The PDK used here is IHP SG13G2 with a modified .lib file: the timing, capacitance and power values were changed, while the .lef, .gds and wire RC files are unchanged. All results below are for the modified .lib, and differ from what the original PDK gives.

[src/rtl/watch_pkg.sv]
// Shared state/mode encodings and field limits for the watch
// time-setting controller and its display logic.
package watch_pkg;

    typedef enum logic [2:0] {
        ST_RUN      = 3'd0,
        ST_SET_SEC  = 3'd1,
        ST_SET_MIN  = 3'd2,
        ST_SET_HOUR = 3'd3,
        ST_SET_DAY  = 3'd4,
        ST_COMMIT   = 3'd5
    } state_t;

    localparam int SEC_MAX  = 59;
    localparam int MIN_MAX  = 59;
    localparam int HOUR_MAX = 23;

    localparam logic [2:0] MODE_RUN      = ST_RUN;
    localparam logic [2:0] MODE_SET_SEC  = ST_SET_SEC;
    localparam logic [2:0] MODE_SET_MIN  = ST_SET_MIN;
    localparam logic [2:0] MODE_SET_HOUR = ST_SET_HOUR;
    localparam logic [2:0] MODE_SET_DAY  = ST_SET_DAY;
    localparam logic [2:0] MODE_COMMIT   = ST_COMMIT;

endpackage

[src/rtl/watch_field_step.sv]
// Combinational +/-1 on one time field with explicit wrap at 0 and MAX.
module watch_field_step #(
    parameter int W   = 6,
    parameter int MAX = 59
) (
    input  logic [W-1:0] val,
    input  logic         inc,
    input  logic         dec,
    output logic [W-1:0] nxt
);

    localparam logic [W-1:0] TOP  = W'(MAX);
    localparam logic [W-1:0] ONE  = W'(1);
    localparam logic [W-1:0] ZERO = '0;

    always_comb begin
        nxt = val;
        unique case (1'b1)
            (inc && !dec): nxt = (val == TOP)  ? ZERO : val + ONE;
            (dec && !inc): nxt = (val == ZERO) ? TOP  : val - ONE;
            default:       nxt = val;
        endcase
    end

endmodule

[src/rtl/watch_set_ctrl.sv]
// Time-setting sequencer: freezes the watch counter, edits a shadow copy
// of the time, then commits it with a one-cycle load strobe.
module watch_set_ctrl
    import watch_pkg::*;
#(
    parameter int P_SEC_BIT  = 6,
    parameter int P_MIN_BIT  = 6,
    parameter int P_HOUR_BIT = 5,
    parameter int P_DAY_BIT  = 9,
    parameter int P_DAY_MAX  = 365,
    parameter int P_TO_BIT   = 30,
    parameter int P_TIMEOUT  = 1000
) (
    input  logic                  clk,
    input  logic                  reset,
    input  logic                  i_run_en,
    input  logic                  i_mode,
    input  logic                  i_inc,
    input  logic                  i_dec,
    input  logic                  i_cancel,
    input  logic [P_SEC_BIT-1:0]  i_sec,
    input  logic [P_MIN_BIT-1:0]  i_min,
    input  logic [P_HOUR_BIT-1:0] i_hour,
    input  logic [P_DAY_BIT-1:0]  i_day,
    output logic                  o_run_en,
    output logic                  o_load,
    output logic [P_SEC_BIT-1:0]  o_sec,
    output logic [P_MIN_BIT-1:0]  o_min,
    output logic [P_HOUR_BIT-1:0] o_hour,
    output logic [P_DAY_BIT-1:0]  o_day,
    output logic [2:0]            o_mode
);

    localparam logic [P_SEC_BIT-1:0]  SEC_LIM  = P_SEC_BIT'(SEC_MAX);
    localparam logic [P_MIN_BIT-1:0]  MIN_LIM  = P_MIN_BIT'(MIN_MAX);
    localparam logic [P_HOUR_BIT-1:0] HOUR_LIM = P_HOUR_BIT'(HOUR_MAX);
    localparam logic [P_DAY_BIT-1:0]  DAY_LIM  = P_DAY_BIT'(P_DAY_MAX);
    localparam logic [P_TO_BIT-1:0]   TO_LAST  = P_TO_BIT'(P_TIMEOUT - 1);
    localparam logic [P_TO_BIT-1:0]   TO_ONE   = P_TO_BIT'(1);

    logic [2:0]            state;
    logic [P_TO_BIT-1:0]   to_cnt;
    logic [P_SEC_BIT-1:0]  sh_sec;
    logic [P_MIN_BIT-1:0]  sh_min;
    logic [P_HOUR_BIT-1:0] sh_hour;
    logic [P_DAY_BIT-1:0]  sh_day;

    logic [P_SEC_BIT-1:0]  nx_sec;
    logic [P_MIN_BIT-1:0]  nx_min;
    logic [P_HOUR_BIT-1:0] nx_hour;
    logic [P_DAY_BIT-1:0]  nx_day;

    logic in_set;
    logic cancel;
    logic edit;
    logic ed_sec, ed_min, ed_hour, ed_day;

    assign in_set = (state == MODE_SET_SEC)
                 || (state == MODE_SET_MIN)
                 || (state == MODE_SET_HOUR)
                 || (state == MODE_SET_DAY);

    // an expiring idle timer acts exactly like a user cancel
    assign cancel = in_set && (i_cancel || (to_cnt == TO_LAST));
    assign edit   = in_set && !cancel && !i_mode;

    assign ed_sec  = edit && (state == MODE_SET_SEC);
    assign ed_min  = edit && (state == MODE_SET_MIN);
    assign ed_hour = edit && (state == MODE_SET_HOUR);
    assign ed_day  = edit && (state == MODE_SET_DAY);

    watch_field_step #(.W(P_SEC_BIT), .MAX(SEC_MAX)) u_sec (
        .val(sh_sec), .inc(ed_sec && i_inc),
        .dec(ed_sec && i_dec), .nxt(nx_sec)
    );

    watch_field_step #(.W(P_MIN_BIT), .MAX(MIN_MAX)) u_min (
        .val(sh_min), .inc(ed_min && i_inc),
        .dec(ed_min && i_dec), .nxt(nx_min)
    );

    watch_field_step #(.W(P_HOUR_BIT), .MAX(HOUR_MAX)) u_hour (
        .val(sh_hour), .inc(ed_hour && i_inc),
        .dec(ed_hour && i_dec), .nxt(nx_hour)
    );

    watch_field_step #(.W(P_DAY_BIT), .MAX(P_DAY_MAX)) u_day (
        .val(sh_day), .inc(ed_day && i_inc),
        .dec(ed_day && i_dec), .nxt(nx_day)
    );

    always_ff @(posedge clk or negedge reset) begin
        if (!reset) begin
            state    <= MODE_RUN;
            to_cnt   <= '0;
            sh_sec   <= '0;
            sh_min   <= '0;
            sh_hour  <= '0;
            sh_day   <= '0;
            o_load   <= 1'b0;
            o_run_en <= 1'b0;
        end else begin
            o_load <= 1'b0;
            case (state)
                MODE_RUN: begin
                    o_run_en <= i_run_en;
                    to_cnt   <= '0;
                    if (i_mode) begin
                        state    <= MODE_SET_SEC;
                        o_run_en <= 1'b0;
                        sh_sec   <= (i_sec  > SEC_LIM)  ? '0 : i_sec;
                        sh_min   <= (i_min  > MIN_LIM)  ? '0 : i_min;
                        sh_hour  <= (i_hour > HOUR_LIM) ? '0 : i_hour;
                        sh_day   <= (i_day  > DAY_LIM)  ? '0 : i_day;
                    end
                end
                MODE_SET_SEC, MODE_SET_MIN,
                MODE_SET_HOUR, MODE_SET_DAY: begin
                    o_run_en <= 1'b0;
                    if (cancel) begin
                        state  <= MODE_RUN;
                        to_cnt <= '0;
                    end else if (i_mode) begin
                        state  <= state + 3'd1;
                        o_load <= (state == MODE_SET_DAY);
                        to_cnt <= '0;
                    end else begin
                        sh_sec  <= nx_sec;
                        sh_min  <= nx_min;
                        sh_hour <= nx_hour;
                        sh_day  <= nx_day;
                        to_cnt  <= (i_inc || i_dec) ? '0
                                                    : to_cnt + TO_ONE;
                    end
                end
                MODE_COMMIT: begin
                    state    <= MODE_RUN;
                    o_run_en <= 1'b0;
                    to_cnt   <= '0;
                end
                default: begin
                    state    <= MODE_RUN;
                    o_run_en <= 1'b0;
                    to_cnt   <= '0;
                end
            endcase
        end
    end

    assign o_sec  = sh_sec;
    assign o_min  = sh_min;
    assign o_hour = sh_hour;
    assign o_day  = sh_day;
    assign o_mode = state;

endmodule

[config.mk]
export PLATFORM = ihp-sg13g2
export DESIGN_NAME = watch_set_ctrl
export DESIGN_NICKNAME = d
export VERILOG_FILES = /design/src/rtl/watch_pkg.sv /design/src/rtl/watch_field_step.sv /design/src/rtl/watch_set_ctrl.sv
export SDC_FILE = /design/constraint.sdc
export NUM_CORES = 1
export LEC_CHECK = 0
export BUFFER_PORTS_ARGS = -buffer_cell sg13g2_buf_2
export CAP_MARGIN = 40
export CORE_ASPECT_RATIO = 2
export CORE_UTILIZATION = 54
export CTS_CLUSTER_DIAMETER = 30
export DETAILED_ROUTE_END_ITERATION = 16
export GPL_ROUTABILITY_DRIVEN = 0
export LIB_FILES = /design/modified/sg13g2_stdcell_typ_1p20V_25C.lib
export PLACE_DENSITY = 0.79
export SLEW_MARGIN = 15
export SYNTH_ARGS = -nofsm -noshare
export SYNTH_HDL_FRONTEND = slang
export SYNTH_HIERARCHICAL = 1
export SYNTH_SLANG_ARGS = --single-unit
[constraint.sdc]
create_clock -name clk -period 2.05 [get_ports clk]
set_input_delay 0.1025 -clock clk [delete_from_list [all_inputs] [get_ports clk]]
set_output_delay 0.1025 -clock clk [all_outputs]
set_load 0.01 [all_outputs]
[ihp-sg13g2_excerpts/config.mk]
# From ihp-sg13g2/config.mk (excerpt)
# A value set with ?= is a default, which the design's own settings replace.
export DONT_USE_CELLS += \
sg13g2_lgcp_1 \
sg13g2_sighold \
sg13g2_slgcp_1 \
sg13g2_dfrbp_2
export IO_PLACER_V ?= Metal2
export IO_PLACER_H ?= Metal3
export CORE_MARGIN ?= 17.5
export PLACE_DENSITY ?= 0.65
export MIN_ROUTING_LAYER    ?= Metal2
export MAX_ROUTING_LAYER    ?= Metal5
[ihp-sg13g2_excerpts/tech.lef]
# From ihp-sg13g2/lef/sg13g2_tech.lef (excerpt)
LAYER Metal2
  TYPE ROUTING ;
  DIRECTION VERTICAL ;
  PITCH 0.48 ;
  WIDTH 0.20 ;
END Metal2
LAYER Metal3
  TYPE ROUTING ;
  DIRECTION HORIZONTAL ;
  PITCH 0.42 ;
  WIDTH 0.20 ;
END Metal3
LAYER Metal4
  TYPE ROUTING ;
  DIRECTION VERTICAL ;
  PITCH 0.48 ;
  WIDTH 0.20 ;
END Metal4
LAYER Metal5
  TYPE ROUTING ;
  DIRECTION HORIZONTAL ;
  PITCH 0.42 ;
  WIDTH 0.20 ;
END Metal5
# From ihp-sg13g2/lef/sg13g2_stdcell.lef (excerpt)
SITE CoreSite
  CLASS CORE ;
  SIZE 0.48 BY 3.78 ;
END CoreSite
[ihp-sg13g2_excerpts/setRC.tcl]
# From ihp-sg13g2/setRC.tcl (excerpt)
# Resistance in kohm and capacitance in pF, per um of wire. Final timing uses extracted values instead.
set_layer_rc -layer Metal2 -resistance 2.53519E-03 -capacitance 1.69121E-04
set_layer_rc -layer Metal3 -resistance 1.54329E-03 -capacitance 1.82832E-04
set_layer_rc -layer Metal4 -resistance 6.31424E-04 -capacitance 1.66454E-04
set_layer_rc -layer Metal5 -resistance 6.84051E-04 -capacitance 8.57431E-05
set_wire_rc -signal -resistance 2.07259E-03 -capacitance 1.73072E-04
set_wire_rc -clock -resistance 2.48603E-03 -capacitance 1.44812E-04
[ihp-sg13g2_excerpts/modified/cells.lib]
/* modified .lib: these are not the original PDK's values */
/* Excerpt of the modified library that the flow read. Cells: for some kinds of gate, the type with
   the most total area after synthesis of run 1. Some cells of the worst setup path after layout of
   run 1 are included. Delay tables are given for some arcs of that path, cut to the rows and
   columns near its slews and loads. Where several tables fit an arc's edges, the slowest sets its
   delay; tables that set no delay on this path are left out. The other tables are samples, cut to
   their first index points. Everything else is left out. */
/* /design/modified/sg13g2_stdcell_typ_1p20V_25C.lib (modified) */
library (sg13g2_stdcell_typ_1p20V_25C) {
  delay_model : table_lookup;
  capacitive_load_unit (1,pf);
  leakage_power_unit : "1pW";
  time_unit : "1ns";
  voltage_unit : "1V";
  nom_voltage : 1.2;
  power_lut_template (POWER_7x7ds1) {
    variable_1 : input_transition_time;
    variable_2 : total_output_net_capacitance;
  }
  lu_table_template (TIMING_DELAY_7x7ds1) {
    variable_1 : input_net_transition;
    variable_2 : total_output_net_capacitance;
  }
  power_lut_template (passive_POWER_7x1ds1) {
    variable_1 : input_transition_time;
  }
  cell (sg13g2_a21oi_1) {
    area : 9.072;
    cell_leakage_power : 51.5147;
    pin (Y) {
      direction : "output";
      function : "!((A1*A2)+B1)";
    }
    pin (A1) {
      direction : "input";
      capacitance : 0.00418935;
    }
    pin (A2) {
      direction : "input";
      capacitance : 0.00423879;
    }
    pin (B1) {
      direction : "input";
      capacitance : 0.00400082;
    }
  }
  cell (sg13g2_a221oi_1) {
    area : 14.5152;
    pin (Y) {
      direction : "output";
      function : "!((A1*A2)+(B1*B2)+C1)";
      timing () {
        related_pin : "A2";
        timing_sense : negative_unate;
        timing_type : combinational;
        when : "(A1 * B1 * !B2 * !C1)";
        cell_rise (TIMING_DELAY_7x7ds1) {
          index_1 ("0.0966, 0.174");
          index_2 ("0.001, 0.0234");
          values ( \
            "0.193554, 0.454744", \
            "0.220285, 0.485189" \
          );
        }
      }
    }
    pin (A1) {
      direction : "input";
      capacitance : 0.0041235;
    }
    pin (A2) {
      direction : "input";
      capacitance : 0.00417343;
    }
    pin (B1) {
      direction : "input";
      capacitance : 0.0040651;
    }
    pin (B2) {
      direction : "input";
      capacitance : 0.00419862;
    }
    pin (C1) {
      direction : "input";
      capacitance : 0.0039697;
    }
  }
  cell (sg13g2_and2_1) {
    area : 9.072;
    cell_leakage_power : 86.6943;
    pin (X) {
      direction : "output";
      function : "(A*B)";
    }
    pin (A) {
      direction : "input";
      capacitance : 0.00294937;
    }
    pin (B) {
      direction : "input";
      capacitance : 0.0029419;
    }
  }
  cell (sg13g2_and3_1) {
    area : 12.7008;
    pin (X) {
      direction : "output";
      function : "(A*B*C)";
      timing () {
        related_pin : "C";
        timing_sense : positive_unate;
        timing_type : combinational;
        cell_fall (TIMING_DELAY_7x7ds1) {
          index_1 ("0.0186, 0.0966");
          index_2 ("0.001, 0.0234, 0.039");
          values ( \
            "0.0711985, 0.131642, 0.168062", \
            "0.110826, 0.17201, 0.208571" \
          );
        }
      }
    }
    pin (A) {
      direction : "input";
      capacitance : 0.00294144;
    }
    pin (B) {
      direction : "input";
      capacitance : 0.00291672;
    }
    pin (C) {
      direction : "input";
      capacitance : 0.00292608;
    }
  }
  cell (sg13g2_buf_16) {
    area : 45.36;
    cell_leakage_power : 845.088;
    pin (X) {
      direction : "output";
      function : "A";
    }
    pin (A) {
      direction : "input";
      capacitance : 0.0214829;
    }
  }
  cell (sg13g2_buf_2) {
    area : 9.072;
    pin (X) {
      direction : "output";
      function : "A";
      timing () {
        related_pin : "A";
        timing_sense : positive_unate;
        timing_type : combinational;
        cell_fall (TIMING_DELAY_7x7ds1) {
          index_1 ("0.174, 0.3294");
          index_2 ("0.001, 0.0468, 0.078");
          values ( \
            "0.115123, 0.176612, 0.210219", \
            "0.147092, 0.213101, 0.246653" \
          );
        }
      }
    }
    pin (A) {
      direction : "input";
      capacitance : 0.00330027;
    }
  }
  cell (sg13g2_dfrbpq_1) {
    area : 48.9888;
    cell_leakage_power : 413.518;
    pin (Q) {
      direction : "output";
      function : "IQ";
      timing () {
        related_pin : "CLK";
        timing_sense : non_unate;
        timing_type : rising_edge;
        cell_fall (TIMING_DELAY_7x7ds1) {
          index_1 ("0.0186, 0.0966");
          index_2 ("0.001, 0.0234");
          values ( \
            "0.169714, 0.23003", \
            "0.211083, 0.271538" \
          );
        }
      }
    }
    pin (CLK) {
      direction : "input";
      capacitance : 0.00382216;
      internal_power () {
        rise_power (passive_POWER_7x1ds1) {
          index_1 ("0.0186, 0.0966");
          values ( \
            "0.0134771, 0.0130058" \
          );
        }
      }
    }
    pin (D) {
      direction : "input";
      capacitance : 0.00195908;
    }
    pin (RESET_B) {
      direction : "input";
      capacitance : 0.00701959;
    }
    ff (IQ,IQN) {
      clear : "RESET_B'";
      clocked_on : "CLK";
      next_state : "D";
    }
  }
  cell (sg13g2_inv_1) {
    area : 5.4432;
    cell_leakage_power : 47.8824;
    pin (Y) {
      direction : "output";
      function : "!(A)";
      timing () {
        related_pin : "A";
        timing_sense : negative_unate;
        timing_type : combinational;
        cell_rise (TIMING_DELAY_7x7ds1) {
          index_1 ("0.0186, 0.0966");
          index_2 ("0.001, 0.0234, 0.039");
          values ( \
            "0.0211816, 0.0874438, 0.131981", \
            "0.0410284, 0.1312, 0.177512" \
          );
        }
      }
    }
    pin (A) {
      direction : "input";
      capacitance : 0.0042725;
    }
  }
  cell (sg13g2_mux2_1) {
    area : 18.144;
    cell_leakage_power : 137.95;
    pin (X) {
      direction : "output";
      function : "(!S*A0)+(S*A1)";
      timing () {
        related_pin : "A0";
        timing_sense : positive_unate;
        timing_type : combinational;
        cell_fall (TIMING_DELAY_7x7ds1) {
          index_1 ("0.0186, 0.0966");
          index_2 ("0.001, 0.0234, 0.039");
          values ( \
            "0.0787202, 0.139009, 0.169365", \
            "0.104314, 0.165486, 0.195994" \
          );
        }
      }
      internal_power () {
        related_pin : "S";
        rise_power (POWER_7x7ds1) {
          index_1 ("0.0186, 0.0966, 0.174");
          index_2 ("0.001, 0.0234, 0.039");
          values ( \
            "0.00771525, 0.00803876, 0.00806214", \
            "0.00763762, 0.00794472, 0.00799436", \
            "0.0076111, 0.00785802, 0.00791038" \
          );
        }
      }
    }
    pin (A0) {
      direction : "input";
      capacitance : 0.00389277;
    }
    pin (A1) {
      direction : "input";
      capacitance : 0.00403845;
    }
    pin (S) {
      direction : "input";
      capacitance : 0.00707043;
    }
  }
  cell (sg13g2_nand2_1) {
    area : 7.2576;
    cell_leakage_power : 60.9342;
    pin (Y) {
      direction : "output";
      function : "!(A*B)";
    }
    pin (A) {
      direction : "input";
      capacitance : 0.00415574;
    }
    pin (B) {
      direction : "input";
      capacitance : 0.00428849;
    }
  }
  cell (sg13g2_nand3_1) {
    area : 9.072;
    pin (Y) {
      direction : "output";
      function : "!(A*B*C)";
      timing () {
        related_pin : "A";
        timing_sense : negative_unate;
        timing_type : combinational;
        cell_fall (TIMING_DELAY_7x7ds1) {
          index_1 ("0.0186, 0.0966");
          index_2 ("0.001, 0.0234, 0.039");
          values ( \
            "0.0632586, 0.25955, 0.393561", \
            "0.0999657, 0.312597, 0.447371" \
          );
        }
      }
    }
    pin (A) {
      direction : "input";
      capacitance : 0.00414687;
    }
    pin (B) {
      direction : "input";
      capacitance : 0.00433367;
    }
    pin (C) {
      direction : "input";
      capacitance : 0.00429;
    }
  }
  cell (sg13g2_nor2_1) {
    area : 7.2576;
    cell_leakage_power : 67.9973;
    pin (Y) {
      direction : "output";
      function : "!(A+B)";
      internal_power () {
        related_pin : "B";
        rise_power (POWER_7x7ds1) {
          index_1 ("0.0186, 0.0966, 0.174");
          index_2 ("0.001, 0.0234");
          values ( \
            "0.00289849, 0.00344062", \
            "0.00279025, 0.00311195", \
            "0.0029902, 0.00308325" \
          );
        }
      }
    }
    pin (A) {
      direction : "input";
      capacitance : 0.0044698;
    }
    pin (B) {
      direction : "input";
      capacitance : 0.00429102;
    }
  }
  cell (sg13g2_nor2_2) {
    area : 10.8864;
    pin (Y) {
      direction : "output";
      function : "!(A+B)";
      timing () {
        related_pin : "A";
        timing_sense : negative_unate;
        timing_type : combinational;
        cell_rise (TIMING_DELAY_7x7ds1) {
          index_1 ("0.0186, 0.0966, 0.174");
          index_2 ("0.001, 0.0234");
          values ( \
            "0.0330915, 0.0892105", \
            "0.0526916, 0.114994", \
            "0.0626559, 0.135013" \
          );
        }
      }
    }
    pin (A) {
      direction : "input";
      capacitance : 0.00853088;
    }
    pin (B) {
      direction : "input";
      capacitance : 0.00823835;
    }
  }
  cell (sg13g2_o21ai_1) {
    area : 9.072;
    cell_leakage_power : 51.9224;
    pin (Y) {
      direction : "output";
      function : "!((A1+A2)*B1)";
      timing () {
        related_pin : "B1";
        timing_sense : negative_unate;
        timing_type : combinational;
        when : "(!A1 * A2)";
        cell_fall (TIMING_DELAY_7x7ds1) {
          index_1 ("0.0186, 0.0966, 0.174");
          index_2 ("0.001, 0.0234");
          values ( \
            "0.0259526, 0.106608", \
            "0.0436209, 0.140169", \
            "0.053003, 0.168859" \
          );
        }
      }
    }
    pin (A1) {
      direction : "input";
      capacitance : 0.00401214;
    }
    pin (A2) {
      direction : "input";
      capacitance : 0.00397531;
    }
    pin (B1) {
      direction : "input";
      capacitance : 0.00381946;
    }
  }
  cell (sg13g2_or4_1) {
    area : 14.5152;
    cell_leakage_power : 74.4654;
    pin (X) {
      direction : "output";
      function : "(A+B+C+D)";
      timing () {
        related_pin : "A";
        timing_sense : positive_unate;
        timing_type : combinational;
        cell_rise (TIMING_DELAY_7x7ds1) {
          index_1 ("0.0186, 0.0966, 0.174");
          index_2 ("0.001, 0.0234, 0.039");
          values ( \
            "0.0520135, 0.105637, 0.13966", \
            "0.0851851, 0.138691, 0.172725", \
            "0.108107, 0.162564, 0.196474" \
          );
        }
      }
    }
    pin (A) {
      direction : "input";
      capacitance : 0.00295015;
    }
    pin (B) {
      direction : "input";
      capacitance : 0.00284675;
    }
    pin (C) {
      direction : "input";
      capacitance : 0.0028094;
    }
    pin (D) {
      direction : "input";
      capacitance : 0.00271581;
    }
  }
  cell (sg13g2_xnor2_1) {
    area : 14.5152;
    cell_leakage_power : 124.651;
    pin (Y) {
      direction : "output";
      function : "!(A^B)";
      timing () {
        related_pin : "A";
        timing_sense : non_unate;
        timing_type : combinational;
        cell_rise (TIMING_DELAY_7x7ds1) {
          index_1 ("0.0186, 0.0966, 0.174");
          index_2 ("0.001, 0.0234, 0.039");
          values ( \
            "0.0652753, 0.223698, 0.331616", \
            "0.0983254, 0.2623, 0.370655", \
            "0.118857, 0.29564, 0.404932" \
          );
        }
      }
    }
    pin (A) {
      direction : "input";
      capacitance : 0.00562179;
    }
    pin (B) {
      direction : "input";
      capacitance : 0.00508831;
    }
  }
}
Results with the modified .lib:
Cells and area after synthesis of run 1, for the excerpt's cell types
- cells by type (cell type ; count ; area of all instances (µm²)):
    dfrbpq_1 ; 61 ; 2988.3
    mux2_1 ; 29 ; 526.2
    nor2_1 ; 59 ; 428.2
    nand2_1 ; 57 ; 413.7
    xnor2_1 ; 25 ; 362.9
    o21ai_1 ; 39 ; 353.8
    nand3_1 ; 30 ; 272.2
    a21oi_1 ; 20 ; 181.4
    and2_1 ; 16 ; 145.2
    buf_16 ; 3 ; 136.1
    a221oi_1 ; 8 ; 116.1
    and3_1 ; 8 ; 101.6
    inv_1 ; 17 ; 92.5
    buf_2 ; 4 ; 36.3
    or4_1 ; 2 ; 29.0
    nor2_2 ; 2 ; 21.8
    types not in the excerpt (20) ; 156 ; 1826.6
    total ; 536 ; 8031.9

Cell delays on the worst setup path of the routed design of run 1
Loads are pin plus wire capacitance. Wire resistance can move a delay away from a plain table lookup.
- path type: reg2reg
- clock arrival at the launching flip-flop: 0.3088 ns
- arcs (cell type ; timing arc ; transitions ; input wire delay (ns) ; slew at the input (ns) ; load capacitance (pF) ; arc delay (ns) ; arrival at the output (ns)):
    dfrbpq_1 ; CLK->Q ; rise->fall ; 0.0000 ; 0.0267 ; 0.0083 ; 0.1936 ; 0.5024
    and3_1 ; C->X ; fall->fall ; 0.0001 ; 0.0378 ; 0.0128 ; 0.1126 ; 0.6151
    nand4_1 ; D->Y ; fall->rise ; 0.0002 ; 0.0517 ; 0.0120 ; 0.1191 ; 0.7344
    nor3_2 ; B->Y ; rise->fall ; 0.0002 ; 0.1080 ; 0.0239 ; 0.0779 ; 0.8125
    nor2_2 ; B->Y ; fall->rise ; 0.0007 ; 0.0531 ; 0.0092 ; 0.0565 ; 0.8697
    nand3_1 ; A->Y ; rise->fall ; 0.0001 ; 0.0496 ; 0.0193 ; 0.2430 ; 1.1128
    buf_2 ; A->X ; fall->fall ; 0.0003 ; 0.2571 ; 0.0107 ; 0.1458 ; 1.2589
    nor2_2 ; A->Y ; fall->rise ; 0.0002 ; 0.0361 ; 0.0188 ; 0.0828 ; 1.3418
    buf_2 ; A->X ; rise->rise ; 0.0004 ; 0.1041 ; 0.0219 ; 0.1218 ; 1.4641
    and4_2 ; A->X ; rise->rise ; 0.0001 ; 0.0537 ; 0.0265 ; 0.2182 ; 1.6824
    nand2_1 ; B->Y ; rise->fall ; 0.0004 ; 0.0917 ; 0.0081 ; 0.1315 ; 1.8143
    a221oi_1 ; A2->Y ; fall->rise ; 0.0001 ; 0.1126 ; 0.0064 ; 0.2616 ; 2.0760
    a21oi_1 ; B1->Y ; rise->fall ; 0.0001 ; 0.1902 ; 0.0050 ; 0.0982 ; 2.1743
    nand2_1 ; A->Y ; fall->rise ; 0.0000 ; 0.0832 ; 0.0051 ; 0.0792 ; 2.2536
    o21ai_1 ; B1->Y ; rise->fall ; 0.0000 ; 0.0736 ; 0.0051 ; 0.0554 ; 2.3090
    mux2_1 ; A0->X ; fall->fall ; 0.0000 ; 0.0539 ; 0.0027 ; 0.0949 ; 2.4040
- arrival: 2.4040 ns
- required time: 2.2295 ns
- path slack: -0.1745 ns

Results with the modified .lib:
==> results of run 1 <==
[per-stage QoR]
step	TNS, ns	total power [mW]	cell area, um^2	worst slack [ns]
CTS	-0.758	6.27	10500	-0.119
global placement	-0.283	4.33	9290	-0.0597
global route	-4.94	6.56	10600	-0.346
finish	-1.62	6.32	10600	-0.175
floorplan	-0.437	3.84	8050	-0.136
detailed placement	-0.747	4.38	9290	-0.0996
[worst register-to-register path: cells and delay by family, from the launching register on]
kind	cells	stage delay, ns
AND/OR/NAND/NOR	9	1.12
flip-flops	1	0.19
AO/OA/AOI/OAI	3	0.42
buffers and inverters	2	0.27
multiplexers	1	0.09
[area by class of cell]
| type | count | area share |
|---|---|---|
| Multi-Input combinational cell | 435 | 0.449 |
| Sequential cell | 61 | 0.282 |
| Timing Repair Buffer | 211 | 0.178 |
| Clock buffer | 29 | 0.0788 |
| Inverter | 18 | 0.0104 |
| Clock inverter | 3 | 0.00154 |
[sequential cells by signal, summed over array words and instances, names as in the netlist]
| register | count |
|---|---|
| o_mode | 3 |
| o_load | 1 |
| o_hour | 5 |
| o_sec | 6 |
| o_min | 6 |
| to_cnt | 30 |
| o_day | 9 |
| o_run_en | 1 |
[cells in the mapped netlist (all sizes together) (8+ instances only)]
library cell / number
nand2: 57
o21ai: 39
nor4: 10
a221oi: 8
and3: 8
a21oi: 20
nor2: 61
nor2b: 17
dfrbpq: 61
mux2: 37
xor2: 24
inv: 18
a22oi: 12
and4: 8
xnor2: 25
nor3: 20
and2: 16
nand4: 15
nand3: 30
buf: 22
nand2b: 17
[where the power goes]
group	internal, mW	switching [mW]
clock	1.25	0.581
combinational	0.793	1.01
sequential	2.38	0.296
total	4.43	1.89
[metal layers]
metal	GRT usage	wire [um]
Metal2	0.297	10800
Metal3	0.118	6480
Metal4	0.00491	1460
Metal5	0	0
[logic make-up (layout without fill, tap and decap cells)]
family / count (synthesis) / count (layout)
flops: 61 / 61
compound gates: 82 / 82
buf+inv: 40 / 261
mux: 37 / 37
simple gates: 267 / 267
xor+xnor: 49 / 49
[repair_timing]
| item | in CTS | in global routing |
|---|---|---|
| hold buffers | 1 | 0 |
| setup endpoints to repair | 23 | 28 |
| pin swaps | 28 | 23 |
| hold endpoints to repair | 1 | 0 |
| gates resized for setup | 33 | 21 |
| setup buffers | 17 | 11 |
[worst max-delay path by stage]
stage                      endpoint  slack, ns  cells after the start
after floorplan            o_min[5]      -0.14                     14
after global placement     o_sec[5]      -0.06                     13
after detailed placement  o_hour[4]       -0.1                     13
after CTS                  o_min[5]      -0.12                     13
after global routing       o_sec[5]      -0.35                     16
final                      o_sec[5]      -0.17                     15
==> results by stage, run 1 <==
STA:
- The maximum achievable frequency is 0.450 GHz.
- The number of max-fanout violations in the final report is 1.
- Hold is met by 0.0785 ns.
- Of the available clock period, the critical path in the final layout requires 1.09.
- The pin slew with the least headroom to its limit is 0.557 ns.
- The post-route clock skew is 0.00574 ns.
- The final number of max-transition violations is 0.
- Setup repair after global routing could not meet its margin everywhere.
- The post-route minimum period is 2.22 ns.
- The remaining max-slew budget at the tightest pin is 0.778.
- The number of hold-slack violations in the final timing report is 0.
- In the post-route analysis, the smallest setup slack over all paths is -0.175 ns.
- Setup violations remaining at the end of the flow were counted as 20.

Synthesis:
- The post-synthesis sequential area ratio is 0.372.
- Counting flops and latches in the post-synthesis netlist gives 61.
- By area, the combinational part of the netlist is dominated by simple AND/OR/NAND/NOR gates.
- The synthesized netlist contains 36 unique library cells.
- The cell area after technology mapping is 8030 um^2.
- The share of synthesized cell area in and, or, nand and nor gates is 0.303.
- For this run, the leading register cell type out of synthesis is dfrbpq_1.
- The multiplexer area fraction after synthesis is 0.0854.
- Of the post-synthesis cell area, the dominant cell type holds 0.372.
- Of the total synthesized cell area, the portion taken by XOR and XNOR cells is 0.0886.
- The mean instance size in the synthesized netlist is 15.0 um^2.
- The synthesized-area fraction occupied by ao, oa, aoi and oai cells is 0.102.
- The synthesized design spends more area on one cell type than any other, namely dfrbpq_1.
- When the netlist entered floorplanning its net count stood at 569.
- After synthesis, the cell types taking the most area are dfrbpq_1 37%, mux2_1 6.6%, nor2_1 5.3%, nand2_1 5.2%, xnor2_1 4.5%.
- The gate count of the mapped netlist is 536.
- The Yosys warning count is 7.

Global route:
- The first-pass GRT wire length is 28200 um.
- In the global route stage, overall resource usage came out at 0.100.
- The via count of the first global-routing pass was 4260.
- The initial antenna violation count is 0.
- For this run the aggregate overflow at the end of global routing stands at 0.
- Entering global routing, the biggest net connects 17 pins.

Placement:
- Input and output buffers added on the ports amount to 63.
- The sum of net half-perimeters after detailed placement is 13500 um.
- The number of placed instances, taps included, is 701.

Status:
- The final reports fail on max-fanout violations, negative setup slack.
- The run finished, with violations left.

Finish:
- The utilization after layout is 0.726.
- The fraction of layout instances using a drive strength above 1 is 0.207.
- After filler insertion, the fill cell instance count of the layout stands at 626.
- The antenna cell count is 0.
- Summing all flip-flop and latch instances after layout gives 2990 um^2.
- For this run, the number of standard cells in the final layout without fillers is 757.
- Leaving out fill and tap cells, the most frequent cell in the layout is buf_1.
- The net count of the finished layout is 777.
- In the final layout, the multi-input gates occupy 4760 um^2.
- From synthesis to final layout, the design area changed by 32.1%.
- The top cell types in the final layout, fill and taps aside, are 131 x buf_1, 78 x buf_2, 60 x dfrbpq_1.

Setup path:
- The logic depth of the worst register-to-register path is 15.
- The number of buffers and inverters on the critical path is 2.
- In this run the critical register-to-register path is captured at o_sec[5].
- On the worst path, the slowest cell contributes a delay of 0.26 ns.
- The type of element launching the critical path is a flop.
- The worst setup path is captured at a flop.
- Setup slack on the worst reg-to-reg path comes out at -0.17 ns.
- The kind of critical path is flop to flop.
- The family with the most delay on the worst path is simple AND/OR/NAND/NOR gates.
- The required arrival time at the worst endpoint is 2.23 ns.
- The startpoint of the lowest-slack register-to-register path is to_cnt[2].
- For this design, the slowest cell found on the critical path is a221oi_1.
- The startpoint of the worst setup timing path is to_cnt[2].
- Data arrives at the worst endpoint at 2.40 ns.
- The highest net fanout along the worst path is 4.
- The signal on the critical path passes through and3_1, nand4_1, nor3_2, nor2_2, nand3_1, buf_2, nor2_2, buf_2, and4_2, nand2_1, a221oi_1, a21oi_1, nand2_1, o21ai_1, mux2_1.

Clock network:
- The H-tree was split into 4 levels.
- The number of clock buffers inserted by TritonCTS is 17.
- The clock latency on the worst-skew pair is 0.31 ns.
- The clock tree from TritonCTS is built.
- After clock tree synthesis, the clock-pin slew on the worst setup and hold paths is 0.03 ns.
- The number of clock sinks is 61.
- CTS placed an instance of buf_8 at the clock tree root.
- The clock passes through at most 2 buffers.

Detailed routing:
- The post-detailed-routing wire length is 18700 um.
- Dividing the detail-routed via count by the number of cells gives 6.32.
- The total number of vias is 4786.
- The routed length per instance is 24.7 um.
- The first detailed-routing pass took 5 iterations.
- After detailed routing, the number of remaining DRC violations is 0.
- The number of DRC violations after detailed-routing iteration 0 is 300.
- Once detail routing completed, the nets flagged for antenna violations numbered 0.

Floorplanning:
- The I/O pin count is 64.
- In this run the core area contains 45 standard-cell rows.
- The well tap count is 0.
- The effective utilization at floorplan is 0.550.
- The height of the chip is 207 um.
- The area of the die is 25200 um^2.
- The total area inside the core boundary comes to 14600 um^2.
- Measured along the x axis, the die boundary spans 121 um.

Power:
- The worst ir drop on vdd is 5.58 mV.
- The static leakage is 182 nW.
- In this run the power density over the cells is 596 nW/um^2.

Min path:
- The tightest min-delay check is of the primary input to flop type.
- The hold-critical path depth is 4.
- The worst hold path terminates at o_hour[2].
- The hold path startpoint is i_hour[2].

Flow run:
- Across the run, the number of max-cap violations was 0.
(Power assumes the default switching activity.)
==> run 2, diff against run 1 <==
CORE_ASPECT_RATIO = 0.7   (was 2)
RECOVER_POWER = 25   (was not set)
Results with the modified .lib:
==> run 2 against run 1 <==
Compared with the run above: largest cell class unchanged; utilization up 3.0 points; critical path type unchanged; wire length is 5.1% higher; the run still ends with max-fanout violations, negative setup slack unresolved; clock power is essentially flat.
==> results by stage, run 2 (synthesis results as in run 1) <==
STA:
- The final number of setup-violating endpoints came to 19 (-5.0%).
- The remaining max-slew budget at the tightest pin is 0.727 (-0.0510).
- The post-layout worst setup margin is -0.173 ns (+0.00131 ns).
- The sum of negative setup slack is -1.57 ns (+0.0564 ns).
- The post-route clock skew is 0.0203 ns (+0.0145 ns).
- The worst-case hold slack is 0.0749 ns (-0.00367 ns).
- The post-route minimum period came to 2.22 ns (-0.00131 ns).
- The maximum achievable frequency is 0.450 GHz (about the same).
- Setup repair after global routing could not meet its margin everywhere.
- The number of max-fanout violations in the final report was 1 (unchanged).
- The number of hold-slack violations in the final timing report came to 0 (unchanged).
- The final worst-path cycle share is 1.08 (about the same).
- The pin slew with the least headroom to its limit is 0.685 ns (+0.128 ns).
- The final number of max-transition violations was 0 (unchanged).

Global route:
- The initial antenna violation count is 0 (unchanged).
- The global route total overflow was 0 (unchanged).
- The via count of the first global-routing pass is 4751 (+12%).
- The first-pass GRT wire length is 30100 um (+6.9%).
- The pin count of the biggest net entering global routing is 17 (unchanged).
- The global-route total usage across every layer is 0.103 (+0.00285).

Detailed routing:
- The detailed-route DRC error count was 0 (unchanged).
- The Metal4 wire length was 1260 um (-14%).
- The post-detailed-routing wire length is 19700 um (+5.1%).
- The number of DRC violations after detailed-routing iteration 0 was 510 (+70%).
- The routed length per instance came to 25.4 um (+2.5%).
- The post-route Metal2 wirelength is 9940 um (-7.8%).
- The remaining number of nets flagged by the antenna check after routing came to 0 (unchanged).
- The number of vias per cell after detailed routing is 6.34 (+0.28%).
- The Metal3 wirelength from detailed routing is 8440 um (+30%).
- The iteration count of the initial detailed-routing pass is 5 (unchanged).
- The total number of vias is 4920 (+2.8%).

Clock network:
- The number of clock sinks is 61 (unchanged).
- The tree is rooted in a buf_8.
- The clock transition time at the flip-flop clock pins of the worst setup and hold paths is 0.03 ns (about the same).
- The deepest level of the CTS H-tree was 4 (unchanged).
- The buffer levels on the longest clock path is 2 (unchanged).
- The clock tree from TritonCTS is built.
- The number of clock buffers inserted by TritonCTS is 17 (unchanged).
- The clock latency on the worst-skew pair is 0.32 ns (about the same).

Power:
- The worst ir drop on vdd came to 11.7 mV (+110%).
- The static leakage was 169 nW (-7.5%).
- The total power draw is 6.37 mW (+0.73%).
- The power density relative to cell area is 590 nW/um^2 (-1.0%).

Finish:
- The count of filler cells inserted in the layout came to 592 (-5.4%).
- The utilization after layout is 0.756 (+0.0296).
- The fraction of layout instances using a drive strength above 1 is 0.223 (+0.0155).
- The area growth from synthesis to layout is 34.5%.
- The library cell used most frequently in the layout, excluding fill and tap cells, is buf_1.
- The net total in the final layout is 796 (+2.4%).
- The final cell count without fillers is 776 (+2.5%).
- In the layout the commonest cells are 144 x buf_1, 82 x buf_2, 59 x dfrbpq_1.
- The number of flip-flops in the largest register came to 30 (unchanged).
- The antenna cell count is 0 (unchanged).
- The register with the most flip-flops is to_cnt.

Floorplanning:
- The height of the chip is 137 um (-34%).
- The area of the die came to 24800 um^2 (-1.5%).
- The well tap count is 0 (unchanged).
- The number of placement rows came to 26 (-42%).
- The I/O pin count is 64 (unchanged).
- The horizontal die dimension is 181 um (+49%).
- The placeable core area is 14300 um^2 (-2.2%).
- The effective utilization at floorplan is 0.562 (+0.0123).

Status:
- The checks that failed: max-fanout violations, negative setup slack.
- The run finished, with violations left.

Setup path:
- The required arrival time at the worst endpoint is 2.24 ns (about the same).
- The endpoint class of the critical path is a flop.
- The signal arrival time at the worst endpoint came to 2.42 ns (+0.02 ns).
- The highest net fanout along the worst path is 6 (+2).
- The type of element launching the critical path is a flop.
- The kind of critical path is flop to flop.

Min path:
- The worst hold path belongs to the class primary input to flop.

Flow run:
- The count of max-cap constraint violations is 0 (unchanged).

Placement:
- The number of input and output port buffers inserted is 63 (unchanged).
- The post-placement cell count is 706 (+0.71%).
- The sum of net half-perimeters after detailed placement came to 13800 um (+2.5%).
## run 2: final cells by class
cell class,count,area [um^2],area share
clock buffers,29,836,0.0774
clock inverters,3,16.3,0.00151
repair buffers,230,2040,0.188
flip-flops and latches,61,2990,0.277
inverters,18,103,0.00958
multi-input cells,435,4820,0.446
## run 2: final timing paths
check | start | endpoint | slack (ns) | cells after the start
min | i_hour[2] | o_hour[2] | 0.07 | 4
max | to_cnt[6] | o_day[5] | -0.17 | 16
max reg2reg | to_cnt[6] | o_day[5] | -0.17 | 16
min in group asynchronous | reset | o_hour[4] | 0.11 | 1
max in group asynchronous | reset | to_cnt[4] | 1.28 | 3
min reg2reg | o_sec[4] | o_sec[4] | 0.34 | 1
## run 2: repair_timing
action                     CTS  global route
setup buffers               18            24
pin swaps                   28            39
setup endpoints to repair   22            32
resized for setup           34            37
hold endpoints to repair     1             0
hold buffers                 1             0
gates cloned                 0             0
## run 2: layer usage
| layer | vias to the layer above | track usage | share of wire |
|---|---|---|---|
| Metal3 | 244 | 0.160 | 0.43 |
| Metal5 | - | 0 | 0.0021 |
| Metal4 | 8 | 0.00360 | 0.064 |
| Metal2 | 2271 | 0.260 | 0.51 |
| Metal1 | 2397 | - | - |
## run 2: worst max-delay path, stage by stage, from the launching register on
cell	delay (ns)
dfrbpq_1	0.20
and4_2	0.21
nand4_1	0.22
nor3_2	0.17
buf_2	0.13
nor4_2	0.04
and2_2	0.13
buf_8	0.09
buf_2	0.08
buf_2	0.08
nor2b_2	0.06
o21ai_1	0.05
nand2b_1	0.16
a22oi_1	0.19
mux2_1	0.12
and2_1	0.10
mux2_2	0.09
## run 2: metrics by stage
step	cell area [um^2]	setup WS [ns]
after CTS	10500	-0.0897
after global placement	9300	-0.0586
after floorplan	8050	-0.136
final	10800	-0.173
after detailed placement	9300	-0.130
after global routing	10800	-0.311
## run 2: where the power goes
| group | switching (mW) | internal [mW] |
|---|---|---|
| clock network | 0.576 | 1.26 |
| registers | 0.310 | 2.38 |
| logic | 1.06 | 0.784 |
| total | 1.95 | 4.42 |
==> run 3, diff against run 2 <==
SYNTH_HIERARCHICAL = not set   (was 1)
Results with the modified .lib:
==> run 3 against run 2 <==
Compared with the run above: the run ends with max-fanout violations unresolved; power fell by 7.8%; area after synthesis fell by 0.54%; final area fell by 9.7%; sequential cell count did not move; sequential share of layout area rose by 3.0 points; clock power fell by 5%; critical endpoint is now to_cnt[29]; hold slack got worse by 0.015 ns; die area fell by 0.42%; setup slack improved by 0.27 ns; wire length fell by 8.7%; utilization fell by 7.1 points.
==> results by stage, run 3 <==
Status:
- The flow ran to the end, but the final reports show violations.
- The checks that failed: max-fanout violations.

Finish:
- The synthesis-to-finish area growth is 22.1%.
- The top cell types in the final layout, fill and taps aside, are 78 x buf_1, 71 x buf_2, 64 x nor2_1.
- The fraction of layout instances using a drive strength above 1 is 0.167 (-0.0563).
- The utilization after layout is 0.684 (-0.0712).
- The final cell area excluding filler cells came to 9750 um^2 (-9.7%).
- The register with the most flip-flops in the final layout is to_cnt.
- Leaving out fill and tap cells, the most frequent cell in the layout is buf_1.
- The final cell count without fillers is 696 (-10%).
- The antenna cell count is 0 (unchanged).
- The net total in the final layout is 728 (-8.5%).
- The number of flip-flops in the largest register is 30 (unchanged).

Power:
- The static leakage is 180 nW (+7.1%).
- The power density relative to cell area is 602 nW/um^2 (+2.2%).
- The worst ir drop on vdd is 14.1 mV (+20%).
- The part of the power in the clock network is 0.295 (+0.007).
- The portion of total power attributed to combinational logic is 0.270 (-0.020).
- The portion of total power attributed to sequential cells is 0.434 (+0.011).
- The internal power is 4.13 mW (-6.6%).
- The switching share of power is 0.297 (-0.00849).
- The switching power total is 1.75 mW (-10%).

STA:
- The remaining max-slew budget at the tightest pin is 0.819 (+0.0924).
- The post-layout worst setup margin is 0.0959 ns (+0.269 ns).
- The post-route clock skew is 0.00461 ns (-0.0157 ns).
- The number of max-fanout violations in the final report is 1 (unchanged).
- The final number of setup-violating endpoints was 0 (-19).
- The number of hold-slack violations in the final timing report is 0 (unchanged).
- The pin slew with the least headroom to its limit came to 0.453 ns (-0.232 ns).
- The final worst-path cycle share was 0.953 (-0.131).
- The final number of max-transition violations was 0 (unchanged).
- The maximum achievable frequency was 0.512 GHz (+14%).
- The post-route minimum period is 1.95 ns (-0.269 ns).
- Setup repair after global routing could not meet its margin everywhere.

Detailed routing:
- The post-detailed-routing wire length is 18000 um (-8.7%).
- The total number of vias came to 4661 (-5.3%).
- The remaining number of nets flagged by the antenna check after routing is 0 (unchanged).
- The routed length per instance came to 25.8 um (+1.8%).
- The number of DRC violations after detailed-routing iteration 0 is 432 (-15%).
- The detailed-route DRC error count is 0 (unchanged).
- The iteration count of the initial detailed-routing pass is 5 (unchanged).
- The number of vias per cell after detailed routing came to 6.70 (+5.6%).

Synthesis:
- In the post-synthesis netlist, the biggest area contributors are dfrbpq_1 37%, nor2_1 5.9%, nand3_1 4.4%, nand2_1 4.0%, o21ai_1 3.7%.
- The biggest area contributor in the post-synthesis netlist is dfrbpq_1.
- Yosys instantiated no cell more often than nor2_1.
- The mean instance size in the synthesized netlist is 14.1 um^2 (-5.8%).
- The cell area after technology mapping came to 7990 um^2 (-0.54%).
- The gate count of the mapped netlist is 566 (+5.6%).
- The net count after synthesis is 599 (+5.3%).
- The post-synthesis sequential area ratio is 0.374 (+0.00204).
- The Yosys warning count came to 1 (-6).
- The dominant synthesized flop cell is dfrbpq_1.
- The distinct cell type count after synthesis is 34 (-5.6%).
- The share of Yosys cell area claimed by the top area cell type is 0.374 (+0.00204).
- The total of flip-flops plus latches after synthesis is 61 (unchanged).
- After synthesis, the most frequently instantiated cells are 65 x nor2_1, 61 x dfrbpq_1, 44 x nand2_1.

Setup path:
- The endpoint class of the critical path is a flop.
- The required arrival time at the worst endpoint is 2.22 ns (-0.02 ns).
- The worst setup path is launched from a flop.
- The signal arrival time at the worst endpoint is 2.12 ns (-0.30 ns).
- The highest net fanout along the worst path is 4 (-2).
- The setup path with the least slack is of type flop to flop.

Global route:
- The routing usage on Metal2 is 0.238 (-0.0221).
- The global route total overflow is 0 (unchanged).
- The Metal4 usage is 0.00212 (-0.00148).
- The initial antenna violation count is 0 (unchanged).
- Metal2 is the most crowded layer.
- The pin count of the biggest net entering global routing is 17 (unchanged).
- The fraction of Metal3 tracks used by global routing is 0.162 (+0.00108).
- The first-pass GRT wire length is 28000 um (-7.0%).
- The via count of the first global-routing pass is 4577 (-3.7%).
- The global-route total usage across every layer is 0.0976 (-0.00543).

Floorplanning:
- The area of the die is 24700 um^2 (-0.42%).
- The horizontal die dimension is 180 um (-0.22%).
- The height of the chip is 137 um (-0.20%).
- The I/O pin count is 64 (unchanged).
- The placeable core area was 14200 um^2 (-0.33%).
- The effective utilization at floorplan is 0.561 (-0.00120).
- The number of placement rows was 26 (unchanged).
- The well tap count is 0 (unchanged).

Clock network:
- The tree is rooted in a buf_8.
- The clock transition time at the flip-flop clock pins of the worst setup and hold paths is 0.03 ns (about the same).
- The number of clock sinks is 61 (unchanged).
- The deepest level of the CTS H-tree came to 4 (unchanged).
- TritonCTS built the clock tree.
- The buffer levels on the longest clock path came to 2 (unchanged).
- The clock latency on the worst-skew pair is 0.31 ns (about the same).
- The number of clock buffers inserted by TritonCTS is 17 (unchanged).

Min path:
- The worst min-delay path category is primary input to flop.

Placement:
- The number of input and output port buffers inserted was 63 (unchanged).
- The sum of net half-perimeters after detailed placement came to 13400 um (-2.9%).
- The placement-stage cell area is 8710 um^2 (-6.4%).
- The post-placement cell count is 653 (-7.5%).
- The worst setup slack after placement is -0.0665 ns (+0.0632 ns).

Flow run:
- The count of max-cap constraint violations came to 0 (unchanged).
## run 3: cell count changes after synthesis, moves of 8 or more
cell,previous run,this run
nand2_1,57,44
buf_1,13,33
a221oi_1,8,16
mux2_1,29,13
and2_1,16,27
nor2b_1,16,6
nand2b_1,17,9
xnor2_1,25,17
nand3_1,30,39
## run 3: layout make-up
type                    count  area, um^2
multi-input cells         440        4590
fillers                   700        4500
flip-flops and latches     61        2990
repair buffers            152        1270
clock buffers              17         749
inverters                  23         125
clock inverters             3        16.3
## run 3: layer usage
layer / up-vias / wire (um)
Metal5: - / 0
Metal4: 0 / 815
Metal3: 179 / 8470
Metal2: 2162 / 8680
Metal1: 2320 / -
## run 3: worst paths after layout
kind,start,end,slack [ns],cells after the start
max,to_cnt[7],to_cnt[29],0.1,10
min reg2reg,to_cnt[0],to_cnt[0],0.33,1
max reg2reg,to_cnt[7],to_cnt[29],0.1,10
max in group asynchronous,reset,o_hour[4],1.21,3
min in group asynchronous,reset,o_sec[1],0.17,1
min,i_min[0],o_min[0],0.06,3
## run 3: power by group through the flow
stage	registers [mW]	clock network (mW)	logic, mW
after floorplan	2.52	0	1.09
after CTS	2.55	1.75	1.55
after detailed placement	2.56	0	1.54
after global placement	2.55	0	1.50
final	2.55	1.74	1.59
after global routing	2.57	1.80	1.73
## run 3: repair_timing
| action | in CTS | in global routing |
|---|---|---|
| gates resized for setup | 1 | 22 |
| hold buffers | 1 | 0 |
| hold endpoints to repair | 1 | 0 |
| gates cloned | 0 | 0 |
| endpoints found under the setup margin | 11 | 30 |
| pin swaps | 3 | 12 |
| setup buffers | 3 | 19 |
## run 3: kinds of logic (layout without fill, tap and decap cells)
group | count (synthesis) | after routing | share of synthesized area
AO/OA/AOI/OAI | 98 | 98 | 0.130
XOR/XNOR | 34 | 34 | 0.0618
buffers and inverters | 65 | 195 | 0.0602
flip-flops | 61 | 61 | 0.374
multiplexers | 14 | 14 | 0.0320
AND/OR/NAND/NOR | 294 | 294 | 0.342
## run 3: worst max-delay path: stages, from the launching register on
cell and delay [ns]:
dfrbpq_2 0.23, nand4_1 0.18, buf_2 0.11, buf_2 0.10, nor4_2 0.21, nand4_1 0.24
buf_2 0.14, nor3_2 0.15, nand4_1 0.22, xor2_1 0.18, nor2_1 0.06
## run 3: through the flow
stage	power (mW)	hold WS (ns)	TNS (ns)
after floorplan	3.62	0.196	-0.00280
after global placement	4.06	0.257	0
after detailed placement	4.10	0.263	-0.221
after CTS	5.85	0.0493	0
after global routing	6.11	0.0461	-0.117
final	5.87	0.0602	0
